### src/rtl/mips_if_fetch_ctrl.sv
// mips_if_fetch_ctrl: IF-stage fetch sequencer owning the PC, predicting next PC and handling EX redirects
// Ports:
//   clk, rst_n         core clock, asynchronous active-low reset
//   ifu_req_*          single-outstanding fetch request (valid/ready/word-aligned addr)
//   ifu_rsp_*          one-cycle instruction return per accepted request
//   if2id_*            output register to ID (valid/ready, inst, pc, pc+4, prediction flag)
//   jr_rs_*            rs index of a pending jr/jalr and the returned register value
//   ex_flush_*         redirect request and target from EX
module mips_if_fetch_ctrl #(
  parameter int MIPS_ADDR_WIDTH = 32,
  parameter int MIPS_INST_WIDTH = 32,
  parameter int MIPS_RFIDX_WIDTH = 5,
  parameter logic [MIPS_ADDR_WIDTH-1:0] RESET_PC = 32'h0000_0000
) (
  input  logic                        clk,
  input  logic                        rst_n,
  output logic                        ifu_req_valid,
  input  logic                        ifu_req_ready,
  output logic [MIPS_ADDR_WIDTH-1:0]  ifu_req_addr,
  input  logic                        ifu_rsp_valid,
  input  logic [MIPS_INST_WIDTH-1:0]  ifu_rsp_inst,
  output logic                        if2id_valid,
  input  logic                        if2id_ready,
  output logic [MIPS_INST_WIDTH-1:0]  if2id_inst,
  output logic [MIPS_ADDR_WIDTH-1:0]  if2id_pc,
  output logic [MIPS_ADDR_WIDTH-1:0]  if2id_pc_incr,
  output logic                        if2id_prdt_taken,
  output logic [MIPS_RFIDX_WIDTH-1:0] jr_rs_idx,
  input  logic                        jr_rs_rdy,
  input  logic [MIPS_ADDR_WIDTH-1:0]  jr_rs_val,
  input  logic                        ex_flush_req,
  input  logic [MIPS_ADDR_WIDTH-1:0]  ex_flush_pc
);
  localparam int AW = MIPS_ADDR_WIDTH;
  localparam int RW = MIPS_RFIDX_WIDTH;
  localparam logic [AW-1:0] ALIGN_MASK = ~(AW'(3));
  typedef enum logic [1:0] {S_REQ, S_WAIT, S_JR_WAIT, S_DISCARD} state_t;
  state_t r_state, w_state_nxt;
  logic r_live, r_valid, r_taken, w_valid_nxt;
  logic [AW-1:0] r_pc, w_pc_nxt, r_out_pc, r_out_pc_incr;
  logic [AW-1:0] w_pc_incr, w_j_imm, w_b_imm;
  logic [MIPS_INST_WIDTH-1:0] r_inst;
  logic [RW-1:0] r_rs_idx;
  logic [5:0] w_op, w_funct;
  logic w_is_j, w_is_b, w_is_jr, w_b_back, w_taken, w_fire, w_load, w_pending;
  // IF mini-decoder, fed with the returned instruction and the address after it
  assign w_op      = ifu_rsp_inst[31:26];
  assign w_funct   = ifu_rsp_inst[5:0];
  assign w_pc_incr = r_pc + AW'(4);
  assign w_j_imm   = {w_pc_incr[AW-1:28], ifu_rsp_inst[25:0], 2'b00};
  assign w_b_imm   = {{(AW-18){ifu_rsp_inst[15]}}, ifu_rsp_inst[15:0], 2'b00};
  assign w_is_j    = w_op[5:1] == 5'b00001;
  assign w_is_b    = w_op == 6'b000001 || w_op[5:2] == 4'b0001;
  assign w_is_jr   = w_op == 6'b000000 && w_funct[5:1] == 5'b00100;
  assign w_b_back  = w_is_b && w_b_imm[AW-1];
  assign w_taken   = w_is_j || w_is_jr || w_b_back;
  // r_live keeps the request low until the first clock after reset release
  assign ifu_req_valid = r_live && r_state == S_REQ && (!r_valid || if2id_ready);
  assign ifu_req_addr  = r_pc;
  assign w_fire        = ifu_req_valid && ifu_req_ready;
  assign w_load        = r_state == S_WAIT && ifu_rsp_valid && !ex_flush_req;
  // a request is still in flight after this cycle if it was just accepted or its response has not arrived
  assign w_pending     = (r_state == S_REQ && w_fire) ||
                         ((r_state == S_WAIT || r_state == S_DISCARD) && !ifu_rsp_valid);
  assign if2id_valid      = r_valid;
  assign if2id_inst       = r_inst;
  assign if2id_pc         = r_out_pc;
  assign if2id_pc_incr    = r_out_pc_incr;
  assign if2id_prdt_taken = r_taken;
  assign jr_rs_idx        = r_rs_idx;
  always_comb begin
    w_state_nxt = r_state;
    w_pc_nxt    = r_pc;
    w_valid_nxt = w_load || (r_valid && !if2id_ready);
    if (ex_flush_req) begin
      w_pc_nxt    = ex_flush_pc & ALIGN_MASK;
      w_valid_nxt = 1'b0;
      w_state_nxt = w_pending ? S_DISCARD : S_REQ;
    end else begin
      case (r_state)
        S_REQ:     w_state_nxt = w_fire ? S_WAIT : S_REQ;
        S_WAIT: begin
          if (ifu_rsp_valid) begin
            w_state_nxt = w_is_jr ? S_JR_WAIT : S_REQ;
            w_pc_nxt    = w_is_j ? w_j_imm : w_b_back ? w_pc_incr + w_b_imm : w_is_jr ? r_pc : w_pc_incr;
          end
        end
        S_JR_WAIT: begin
          if (jr_rs_rdy) begin
            w_state_nxt = S_REQ;
            w_pc_nxt    = jr_rs_val & ALIGN_MASK;
          end
        end
        S_DISCARD: w_state_nxt = ifu_rsp_valid ? S_REQ : S_DISCARD;
        default:   w_state_nxt = S_REQ;
      endcase
    end
  end
  always_ff @(posedge clk or negedge rst_n) begin
    if (!rst_n) begin
      r_state       <= S_REQ;
      r_live        <= 1'b0;
      r_pc          <= RESET_PC & ALIGN_MASK;
      r_valid       <= 1'b0;
      r_inst        <= '0;
      r_out_pc      <= '0;
      r_out_pc_incr <= '0;
      r_taken       <= 1'b0;
      r_rs_idx      <= '0;
    end else begin
      r_state <= w_state_nxt;
      r_live  <= 1'b1;
      r_pc    <= w_pc_nxt;
      r_valid <= w_valid_nxt;
      if (w_load) begin
        r_inst        <= ifu_rsp_inst;
        r_out_pc      <= r_pc;
        r_out_pc_incr <= w_pc_incr;
        r_taken       <= w_taken;
      end
      if (w_load && w_is_jr) r_rs_idx <= RW'(ifu_rsp_inst[25:21]);
    end
  end
endmodule
### config.mk
export PLATFORM = asap7
export DESIGN_NAME = mips_if_fetch_ctrl
export DESIGN_NICKNAME = d
export VERILOG_FILES = /design/src/rtl/mips_if_fetch_ctrl.sv
export SDC_FILE = /design/constraint.sdc
export NUM_CORES = 1
export LEC_CHECK = 0
export BUFFER_PORTS_ARGS = -buffer_cell BUFx2_ASAP7_75t_R
export CAP_MARGIN = 10
export CELL_PAD_IN_SITES_DETAIL_PLACEMENT = 2
export CELL_PAD_IN_SITES_GLOBAL_PLACEMENT = 2
export CORE_ASPECT_RATIO = 1.4
export CORE_MARGIN = 1.5
export CORE_UTILIZATION = 32
export CORNER = TC
export CTS_BUF_LIST = BUFx8_ASAP7_75t_R
export CTS_CLUSTER_DIAMETER = 40
export DETAILED_ROUTE_END_ITERATION = 10
export GPL_TIMING_DRIVEN = 0
export PLACE_DENSITY = 0.74
export SETUP_SLACK_MARGIN = 40.0
export SLEW_MARGIN = 20
export SYNTH_ARGS = -nofsm -noshare
export SYNTH_HDL_FRONTEND = slang
export SYNTH_SLANG_ARGS = --single-unit
### constraint.sdc
# times in ps, capacitances in fF
create_clock -name clk -period 680 [get_ports clk]
set_input_delay 34 -clock clk [delete_from_list [all_inputs] [get_ports clk]]
set_output_delay 34 -clock clk [all_outputs]
set_load 5 [all_outputs]
# After elaboration in Yosys (flattened, before gate mapping)
# Index checks and enable logic that the tools add are counted.
# totals
ff_bits	138
out_inout_bits	136
elab_cells	64
# op_classes
add_sub_neg	2
eq_ne	10
n_mux	16
n_reduce_logical	27
# ops
operator	count
32-bit two-way mux	6
32-bit case mux with 2 select lines	1
32-bit by 3-bit adder with 32-bit output (second input constant)	1
32-bit adder	1
2-bit two-way mux	6
1-bit logical AND	11
2-bit case mux with 4 select lines	1
1-bit logical OR	7
6-bit by 1-bit equality test with 1-bit output (second input constant)	1
6-bit logical NOT	1
3-bit inequality test (second input constant)	2
5-bit by 1-bit equality test with 1-bit output (second input constant)	1
5-bit by 3-bit equality test with 1-bit output (second input constant)	1
5-bit inequality test (second input constant)	1
2-bit equality test (second input constant)	2
4-bit by 1-bit equality test with 1-bit output (second input constant)	1
1-bit logical NOT	4
4-bit AND reduction	1
3-bit nonzero test	1
2-bit by 1-bit equality test with 1-bit output (second input constant)	1
2-bit logical NOT	1
1-bit two-way mux	2
2-bit AND reduction	1

# Depth between registers and ports, before layout
# Gate-level depths: netlist of the first run.
# depth
word_depth	8
ltp_mapped	17

# Least setup slack after synthesis of the first run
# OpenSTA, ideal clock, no wires.
# synth_path
path_kind	register to register
startpoint	register r_pc[2] (netlist: ifu_req_addr[2])
endpoint	register r_pc[19] (netlist: ifu_req_addr[19])
setup_ps	8.5
arrival_time_ps	548.3
t_required_ps	671.5
slack_ps	123.2
path_stages_with_launch	18
path_cell_list	DFFASRHQNx1 > BUFx6f > XOR2x2 > INVx1 > FAx1 > FAx1 > INVx1 > AND3x1 > OR3x1 > AND4x1 > AOI21x1 > OA21x2 > OAI21x1 > OR2x2 > XNOR2x2 > OA211x2 > OR3x1 > OA211x2
# synth_via
elab_chain_cells	7
elab_cells_between_ends	8
classes_between	2 x add/sub; 6 x mux
# synth_rtl
item	line_no	source
start, declared	40	logic [AW-1:0] r_pc, w_pc_nxt, r_out_pc, r_out_pc_incr;
start signal, assigned	103	r_pc <= RESET_PC & ALIGN_MASK;
start signal, assigned	113	r_pc <= w_pc_nxt;
32-bit by 3-bit adder with 32-bit output (*)	49	assign w_pc_incr = r_pc + AW'(4);
32-bit adder or 32-bit two-way mux (tied branches)	85	w_pc_nxt = w_is_j ? w_j_imm : w_b_back ? w_pc_incr + w_b_imm : w_is_jr ? r_pc : w_pc_incr;
32-bit two-way mux (*) (2 in a row)	85	
32-bit two-way mux (*)	83	if (ifu_rsp_valid) begin
32-bit case mux with 2 select lines (*)	80	case (r_state)
32-bit two-way mux (*)	75	if (ex_flush_req) begin
# Mark *: on every way between the ends. The rest lies on a longest branch, timed or not. The select of a mux whose other input is x is not followed.
# A chain may end at the register's enable or synchronous reset.

# Final worst setup path of the first run
# layout_path
startpoint	register r_pc[2] (netlist: ifu_req_addr[2])
endpoint	register r_pc[25] (netlist: ifu_req_addr[25])
# Same word-level chain as after synthesis.

==> flow_summary.toml, run 1 <==
[critical_path]
crit_path_start_kind = "flop"
slowest_stage = "DFFASRHQNx1"
worstSetupEndpointType = "flop"
cp_max_fo = 9
crit_type = "reg2reg"
crit_chain = "BUFx6f -> XOR2x2 -> INVx1 -> FAx1 -> FAx1 -> INVx1 -> AND3x1 -> OR3x1 -> AND4x1 -> AOI21x1 -> OAI21x1 -> AOI21x1 -> OR3x1 -> AND3x1 -> XOR2x2 -> OA211x2 -> AO221x1"
critical-path-max-stage-delay_ps = 60
required_ps = 728
arrival_ps = 667
rr_worst_depth = 17

[final_layout]
area_growth_pct = 22.0
drive_gt1_frac = 0.411
multi_input_area_um2 = 86.3
layout.nets = 1736
stdcell_area_um2 = 186
fin_cells = 1831
n_fill_cell = 3136
diodes = 0
seqCellArea_um2 = 50.0

[power]
p_total_mw = 1.26
leakage_nw = 136
peakVddDrop_mv = 1.41
power.density_nw_per_um2 = 6800

[clock_network]
clock-sinks = 132
cts.htree.levels = 4
clk_pin_slew_ps = 16
cts-root-buf = "BUFx8"
cts_made_buffers = 17
cts_tree = "built"
clk_path_buf_depth = 2
insertion_delay_ps = 68

[drt]
antenna_left = 0
m4_length_um = 408
drc = 0
vias = 13400
m3_length_um = 2990
viasPerCell = 7.34
finalWirelength_um = 5780
routedLengthm2_um = 2080
drtIter0Drc = 309
drt_first_pass_iters = 4
wl_per_cell_um = 3.16

[place]
dpl_cell_area_um2 = 181
dp_hpwl_um = 4580
io_buffers = 221
dp_cells = 1788
dp_slack_ps = 66.3
gp_congestion = 0.596

[sta]
tightest_slew_ps = 170
hold_violations = 0
period_share = 0.910
finalSetupViolations = 0
fin_tns_setup_ps = 0
grt_setup_unrepaired = "false"
setup_ws_ps = 61.4
skew_ps = 5.85
timing.fmax_ghz = 1.62
drv_slew = 0
slew_headroom = 0.468
period_minus_slack_ps = 619

[die]
fp-row-count = 95
die_w_um = 21.4
start_util = 0.323
dieArea_um2 = 617
coreArea_um2 = 471
ios = 239
die_h_um = 28.8

[worst_hold_path]
hold_class = "in2reg"
hold_depth = 3

[grt]
grt_usage = 0.111
grt_max_degree = 54
grt_pass1_wl_um = 8210
grt_pass1_vias = 13000
grt_overflow_total = 0

[yosys]
synth_area_leaders = "DFFASRHQNx1 33%, AO21x1 7.3%, OA21x2 5.8%"
yosysTopAreaCellShare = 0.329
ys_types = 45
synth_common_cells = "173 x INVx1, 132 x DFFASRHQNx1, 127 x AO21x1, 94 x BUFx2, 89 x AND2x2"
async_flop_share = 1.00
synth_area_per_cell_um2 = 0.123
yosysSeqAreaShare = 0.329
synth_most_common_cell = "INVx1"
synthFlopType = "DFFASRHQNx1"
yosys.area.top_type = "DFFASRHQNx1"
syn_inst = 1238
netlist_area_um2 = 152
yosysWarnings = 1
synth-seq-cells = 132

[run_status]
status = "completed"

[job]
maxCapViolCount = 0
[metrics by stage]
| stage | hold slack, ps | util |
|---|---|---|
| finish | 6.56 | 0.394 |
| global placement | 58.3 | 0.382 |
| detailed placement | 47.4 | 0.383 |
| global route | 2.00 | 0.394 |
| CTS | 1.93 | 0.394 |
| floorplan | 12.8 | - |
[critical path: cells and delay by family (launching register included)]
kind / cells / cell delay, ps
buffers and inverters: 3 / 76
and+or+nand+nor: 5 / 153
AOI/OAI and AO/OA: 5 / 146
DFF: 1 / 60
xor gates and xnor gates: 2 / 70
adders and majority gates: 2 / 89
[path summary, 6_finish.rpt]
path	start	end	slack, ps
setup / recovery	ifu_req_addr[2]	ifu_req_addr[25]	61
hold / removal	ifu_rsp_inst[28]	if2id_inst[28]	7
setup reg to reg	ifu_req_addr[2]	ifu_req_addr[25]	61
hold reg to reg	if2id_prdt_taken	if2id_prdt_taken	58
max in group asynchronous	rst_n	ifu_req_addr[4]	563
min in group asynchronous	rst_n	if2id_pc_incr[16]	17
[placed cells by master (no fill, tap or decap), types with 3 or more instances in the layout]
cell type	synthesis	layout
BUFx2	94	328
INVx1	173	174
TIEHIx1	1	133
DFFASRHQNx1	132	132
AO21x1	127	127
AND2x2	89	89
OA21x2	86	86
NAND2x1	82	82
OR3x1	66	66
AND3x1	52	52
OA211x2	40	40
XNOR2x2	37	37
OR4x1	32	32
NOR2x1	31	31
OAI21x1	30	30
OR2x2	19	19
BUFx8	0	18
AO221x1	17	17
AO22x1	16	16
AND4x1	14	14
AOI21x1	11	11
AOI22x1	9	9
XOR2x2	8	8
OR5x1	8	8
BUFx6f	7	7
MAJx2	6	6
AO32x1	6	6
TIELOx1	1	6
NOR3x1	5	5
INVx3	0	5
OA22x2	4	4
OAI22x1	4	4
AOI211x1	4	4
OA33x2	4	4
XNOR2x1	3	3
AO31x2	3	3
OA222x2	3	3
INVx4	0	3
[cell families (layout without fill, tap and decap cells)]
kind of cell | count (synthesis) | after routing | synth area share
buffers and inverters | 276 | 542 | 0.103
and+or+nand+nor | 401 | 401 | 0.240
AOI/OAI and AO/OA | 371 | 371 | 0.269
adders and majority gates | 8 | 8 | 0.00786
DFF | 132 | 132 | 0.329
xor gates and xnor gates | 48 | 48 | 0.0509
other | 2 | 139 | 0.000575
[report_power, final]
part	switching [mW]	internal (mW)	leakage, nW
Sequential	0.0284	0.322	23.2
Clock	0.0961	0.0951	5.12
Combinational	0.429	0.292	108
[flip-flops by register name (all words and copies together) (netlist names)]
name and count:
ifu_req_addr 30, if2id_inst 32, r_live 1, jr_rs_idx 5, r_state 2, if2id_pc 30
if2id_pc_incr 30, if2id_prdt_taken 1, if2id_valid 1
[repair_timing]
action / 4_1_cts / 5_1_grt
setup buffers: 0 / 0
hold endpoints to repair: 44 / 0
gates resized for setup: 0 / 0
hold buffers: 14 / 0
[final cells by class]
class	count	share of cell area
Clock buffer	18	0.0170
Sequential cell	132	0.270
Clock inverter	11	0.00424
Multi-Input combinational cell	828	0.465
Tie cell	139	0.0328
Tap cell	190	0.0299
Inverter	173	0.0408
Timing Repair Buffer	237	0.0973
Buffer	103	0.0435
[routing by layer]
metal,vias up,global-route usage,share of wire
M4,194,0.0305,0.071
M6,0,0,0
M3,678,0.245,0.52
M7,-,0,0
M2,7710,0.220,0.36
M5,0,0.0433,0.053
M1,4858,-,-
Power figures use the tool's default switching activity.
==> run 2: changes to the inputs <==
Settings changed: RECOVER_POWER set to 100.
==> run 2 against run 1 <==
Effect of this change:
- total power fell by 0.38%
- critical path depth fell by 2
- count of clock-buffer cells in the layout did not move
- design area fell by 0.73%
- non-clock buffer count did not move
- routed wire length barely moved
- combinational power fell by 0.6%
- via count fell by 0.33%
- sequential share of layout area rose by 0.20 points
- critical endpoint is now ifu_req_addr[31]
==> flow_summary.toml, run 2 (same netlist as run 1, synthesis figures left out) <==
[critical_path]
required_ps = 727
crit_chain = "BUFx2 -> OR4x1 -> BUFx2 -> OR3x1 -> OR3x1 -> OR3x1 -> BUFx2 -> XNOR2x1 -> OR4x1 -> AO22x1 -> AO21x1 -> OA21x2 -> OR4x1 -> XNOR2x1 -> AO221x1"
worstSetupEndpointType = "flop"
r2r_start = "ifu_req_addr[2]"
crit_path_start_kind = "flop"
critical-path-max-stage-delay_ps = 55
startpoint = "ifu_req_addr[2]"
slowest_stage = "DFFASRHQNx1"
crit_type = "reg2reg"
arrival_ps = 677
cp.buffers_inverters = 3
cp_max_fo = 10
cp_top_family = "simple AND/OR/NAND/NOR gates"

[sta]
drv_slew = 0
skew_ps = 5.00
period_share = 0.926
period_minus_slack_ps = 630
timing.fmax_ghz = 1.59
tightest_slew_ps = 267
grt_setup_unrepaired = "false"
finalSetupViolations = 0
slew_headroom = 0.166
hold_violations = 0
fin_tns_setup_ps = 0

[drt]
wl_per_cell_um = 3.16
vias = 13400
antenna_left = 0
drt_first_pass_iters = 4
finalWirelength_um = 5780
viasPerCell = 7.32
drtIter0Drc = 316
drc = 0

[final_layout]
fin_cells = 1831
layout.nets = 1736
seqCellArea_um2 = 50.0
diodes = 0
layout_commonest_cell = "BUFx2"
drive_gt1_frac = 0.409
area_growth_pct = 21.2
multi_input_area_um2 = 86.2
largest_reg_flops = 32
n_fill_cell = 3138
final_cell_mix = "339 x BUFx2, 174 x INVx1, 133 x TIEHIx1"

[run_status]
status = "completed"

[clock_network]
cts_tree = "built"
clk_path_buf_depth = 2
postCtsSetupBuffers = 0
clock-sinks = 132
cts_resized = 0
insertion_delay_ps = 67
clk_pin_slew_ps = 16
cts.htree.levels = 4
ctsHoldBuffers = 14
cts_made_buffers = 17
cts-root-buf = "BUFx8"

[worst_hold_path]
hold_class = "in2reg"
min_from = "ifu_rsp_inst[28]"

[place]
dp_cells = 1788
gp_congestion = 0.596
dp_hpwl_um = 4580
io_buffers = 221

[die]
ios = 239
die_h_um = 28.8
start_util = 0.323
coreArea_um2 = 471
fp-row-count = 95
die_w_um = 21.4
dieArea_um2 = 617

[job]
maxCapViolCount = 0

[power]
peakVddDrop_mv = 1.41
leakage_nw = 133
power.density_nw_per_um2 = 6830
p_total_mw = 1.26

[grt]
grt_max_degree = 54
grt_overflow_total = 0
grt_pass1_vias = 13000
grt_pass1_wl_um = 8210
grt_usage = 0.111
## run 2: cell types whose count changed in the layout (fill, tap and decap cells not counted), moves of 2 or more
cell | previous run | this run
BUFx2 | 328 | 339
BUFx6f | 7 | 0
AO21x1 | 127 | 129
AO21x2 | 2 | 0
BUFx24 | 2 | 0
## run 2: report_power, final
group	total (mW)	switching, mW	internal [mW]	leakage (nW)
Combinational	0.717	0.429	0.288	105
Clock	0.191	0.0958	0.0951	5.12
Sequential	0.350	0.0280	0.322	23.2
Total	1.26	0.553	0.704	133
## run 2: layout make-up
| type | instances | area share |
|---|---|---|
| multi-input cells | 828 | 0.468 |
| well taps | 190 | 0.0301 |
| flip-flops and latches | 132 | 0.272 |
| clock inverters | 11 | 0.00427 |
| clock buffers | 18 | 0.0171 |
| inverters | 173 | 0.0411 |
| repair buffers | 237 | 0.0940 |
| tie cells | 139 | 0.0330 |
| plain buffers | 103 | 0.0408 |
## run 2: per-layer routing
| metal | up-vias | routed length, um | track usage |
|---|---|---|---|
| M1 | 4857 | - | - |
| M2 | 7640 | 2050 | 0.220 |
| M3 | 713 | 2990 | 0.245 |
| M4 | 185 | 437 | 0.0305 |
| M5 | 0 | 308 | 0.0433 |
| M6 | 0 | 0 | 0 |
| M7 | - | 0 | 0 |
## run 2: per-stage QoR
| stage | hold slack, ps | setup WS (ps) | util | cell area, um^2 |
|---|---|---|---|---|
| after floorplan | 12.8 | 123 | - | 158 |
| after global placement | 58.3 | 70.4 | 0.382 | 180 |
| after detailed placement | 47.4 | 66.3 | 0.383 | 181 |
| after CTS | 1.93 | 64.3 | 0.394 | 186 |
| after global routing | 2.00 | 35.6 | 0.391 | 184 |
| final | 7.26 | 50.2 | 0.391 | 184 |
## run 2: final timing paths
check / end / depth (start not counted) / slack, ps
min in group asynchronous: if2id_pc_incr[15] / 4 / 45
min: if2id_inst[28] / 3 / 7
min reg2reg: if2id_prdt_taken / 1 / 58
max: ifu_req_addr[31] / 15 / 50
max in group asynchronous: if2id_pc[3] / 5 / 407
max reg2reg: ifu_req_addr[31] / 15 / 50
## run 2: worst register-to-register path, stage by stage, from the launching register on
cell	delay, ps
DFFASRHQNx1	55
BUFx2	36
OR4x1	41
BUFx2	37
OR3x1	58
OR3x1	56
OR3x1	38
BUFx2	32
XNOR2x1	40
OR4x1	42
AO22x1	26
AO21x1	34
OA21x2	26
OR4x1	44
XNOR2x1	16
AO221x1	28
==> run 3: changes to the inputs <==
Clock period 680 ps to 600 ps, I/O delays scaled along.
==> run 3 against run 2 <==
Effect of this change:
- global-route usage up 0.12 points
- clock power up 14%
- hold slack worse by 2.0 ps
- worst setup slack worse by 21 ps
- critical path depth unchanged
- routed wire length up 1.5%
- highest routed layer unchanged
==> flow_summary.toml, run 3 (same netlist as run 1, synthesis figures left out) <==
[clock_network]
insertion_delay_ps = 67
clock-sinks = 132
cts_made_buffers = 17
cts_tree = "built"
cts-root-buf = "BUFx8"
cts.htree.levels = 4
clk_path_buf_depth = 2
clk_pin_slew_ps = 17

[place]
dp_hpwl_um = 4580
dp_cells = 1788
io_buffers = 221
gp_congestion = 0.596

[critical_path]
slowest_stage = "DFFASRHQNx1"
ff2ff_setup_slack_ps = 30
reg2reg_to = "ifu_req_addr[31]"
crit_chain = "BUFx2 -> OR4x1 -> BUFx6f -> OR3x1 -> OR3x2 -> OR3x1 -> BUFx6f -> AND2x2 -> OR4x1 -> AO22x1 -> AO21x2 -> OA21x2 -> OR4x1 -> XNOR2x1 -> AO221x1"
required_ps = 647
arrival_ps = 618
crit_type = "reg2reg"
critical-path-max-stage-delay_ps = 56
cp_max_fo = 10
worstSetupEndpointType = "flop"
rr_worst_depth = 15
cp.buffers_inverters = 3
crit_path_start_kind = "flop"
r2r_start = "ifu_req_addr[3]"
critPathMostFrequentCell = "OR4x1"
cp_top_family = "simple AND/OR/NAND/NOR gates"

[final_layout]
fin_cells = 1870
diodes = 0
n_fill_cell = 3170
multi_input_area_um2 = 86.4
largest_reg_flops = 32
seqCellArea_um2 = 50.0
final_cell_mix = "355 x BUFx2, 174 x INVx1, 133 x TIEHIx1"
layout_commonest_cell = "BUFx2"
area_growth_pct = 23.5
layout.nets = 1775
post-route-util = 0.399
drive_gt1_frac = 0.427

[die]
die_w_um = 21.4
dieArea_um2 = 617
start_util = 0.323
ios = 239
die_h_um = 28.8
coreArea_um2 = 471
fp-row-count = 95

[drt]
viasPerCell = 7.34
vias = 13700
antenna_left = 0
drc = 0
drtIter0Drc = 302
finalWirelength_um = 5870
drt_first_pass_iters = 4
wl_per_cell_um = 3.14

[sta]
drv_slew = 0
tightest_slew_ps = 263
grt_setup_unrepaired = "true"
finalSetupViolations = 0
fin_tns_setup_ps = 0
slew_headroom = 0.177
skew_ps = 5.16
timing.fmax_ghz = 1.75
period_share = 0.951
hold_ws_ps = 5.28
hold_violations = 0
period_minus_slack_ps = 570

[worst_hold_path]
hold_depth = 3
min_to = "if2id_inst[16]"
min_from = "ifu_rsp_inst[16]"
hold_class = "in2reg"

[grt]
grt_max_degree = 54
grt_overflow_total = 0
grt_pass1_wl_um = 8300
grt_pass1_vias = 13200
grt_usage = 0.112

[run_status]
status = "completed"

[power]
p_total_mw = 1.45
power.density_nw_per_um2 = 7730
leakage_nw = 138
peakVddDrop_mv = 1.60

[job]
maxCapViolCount = 0
## run 3: cell count changes in the layout (fill, tap and decap cells not counted), sizes merged
cell / before / now
BUF: 358 / 397
## run 3: through the flow
stage / worst slack (ps) / area [um^2]
after floorplan: 43.2 / 158
after global placement: -9.56 / 180
after detailed placement: -13.7 / 181
after CTS: 38.0 / 188
after global routing: 14.7 / 188
final: 29.6 / 188
## run 3: tightest hold or removal path, cell delays in order
cell and delay (ps):
BUFx2 19, AND2x2 21, AO21x1 17
## run 3: power by group
group | leakage (nW) | switching, mW | internal [mW] | total, mW
registers | 23.2 | 0.0304 | 0.365 | 0.395
clock network | 5.12 | 0.109 | 0.108 | 0.217
logic | 110 | 0.495 | 0.344 | 0.839
total | 138 | 0.634 | 0.817 | 1.45
## run 3: repair_timing
item | in CTS | in global routing
hold endpoints to repair | 53 | 0
endpoints found under the setup margin | 13 | 9
pin swaps | 17 | 6
cloned | 0 | 0
hold buffers | 23 | 0
gates resized for setup | 9 | 4
setup buffers | 20 | 10
## run 3: final cells by class
type,count,share of cell area
clock buffers,18,0.0168
flip-flops and latches,132,0.267
plain buffers,103,0.0416
clock inverters,11,0.00419
inverters,173,0.0403
multi-input cells,828,0.460
repair buffers,276,0.109
tie cells,139,0.0324
well taps,190,0.0295
## run 3: routing by layer
layer,routed length [um],share of wire,up-vias,global-route usage
M7,0,0,-,0
M6,0,0,0,0
M5,319,0.054,0,0.0434
M4,442,0.075,197,0.0307
M3,3040,0.52,725,0.248
M2,2070,0.35,7862,0.221
M1,-,-,4935,-
## run 3: how the worst max path moves through the flow
stage / slack, ps / end / from / cells after the start
floorplan: 43 / ifu_req_addr[19] / ifu_req_addr[2] / 17
global placement: -10 / ifu_req_addr[25] / ifu_req_addr[2] / 17
detailed placement: -14 / ifu_req_addr[25] / ifu_req_addr[2] / 17
CTS: 38 / ifu_req_addr[25] / ifu_req_addr[3] / 17
global route: 15 / ifu_req_addr[25] / ifu_req_addr[9] / 16
finish: 30 / ifu_req_addr[31] / ifu_req_addr[3] / 15
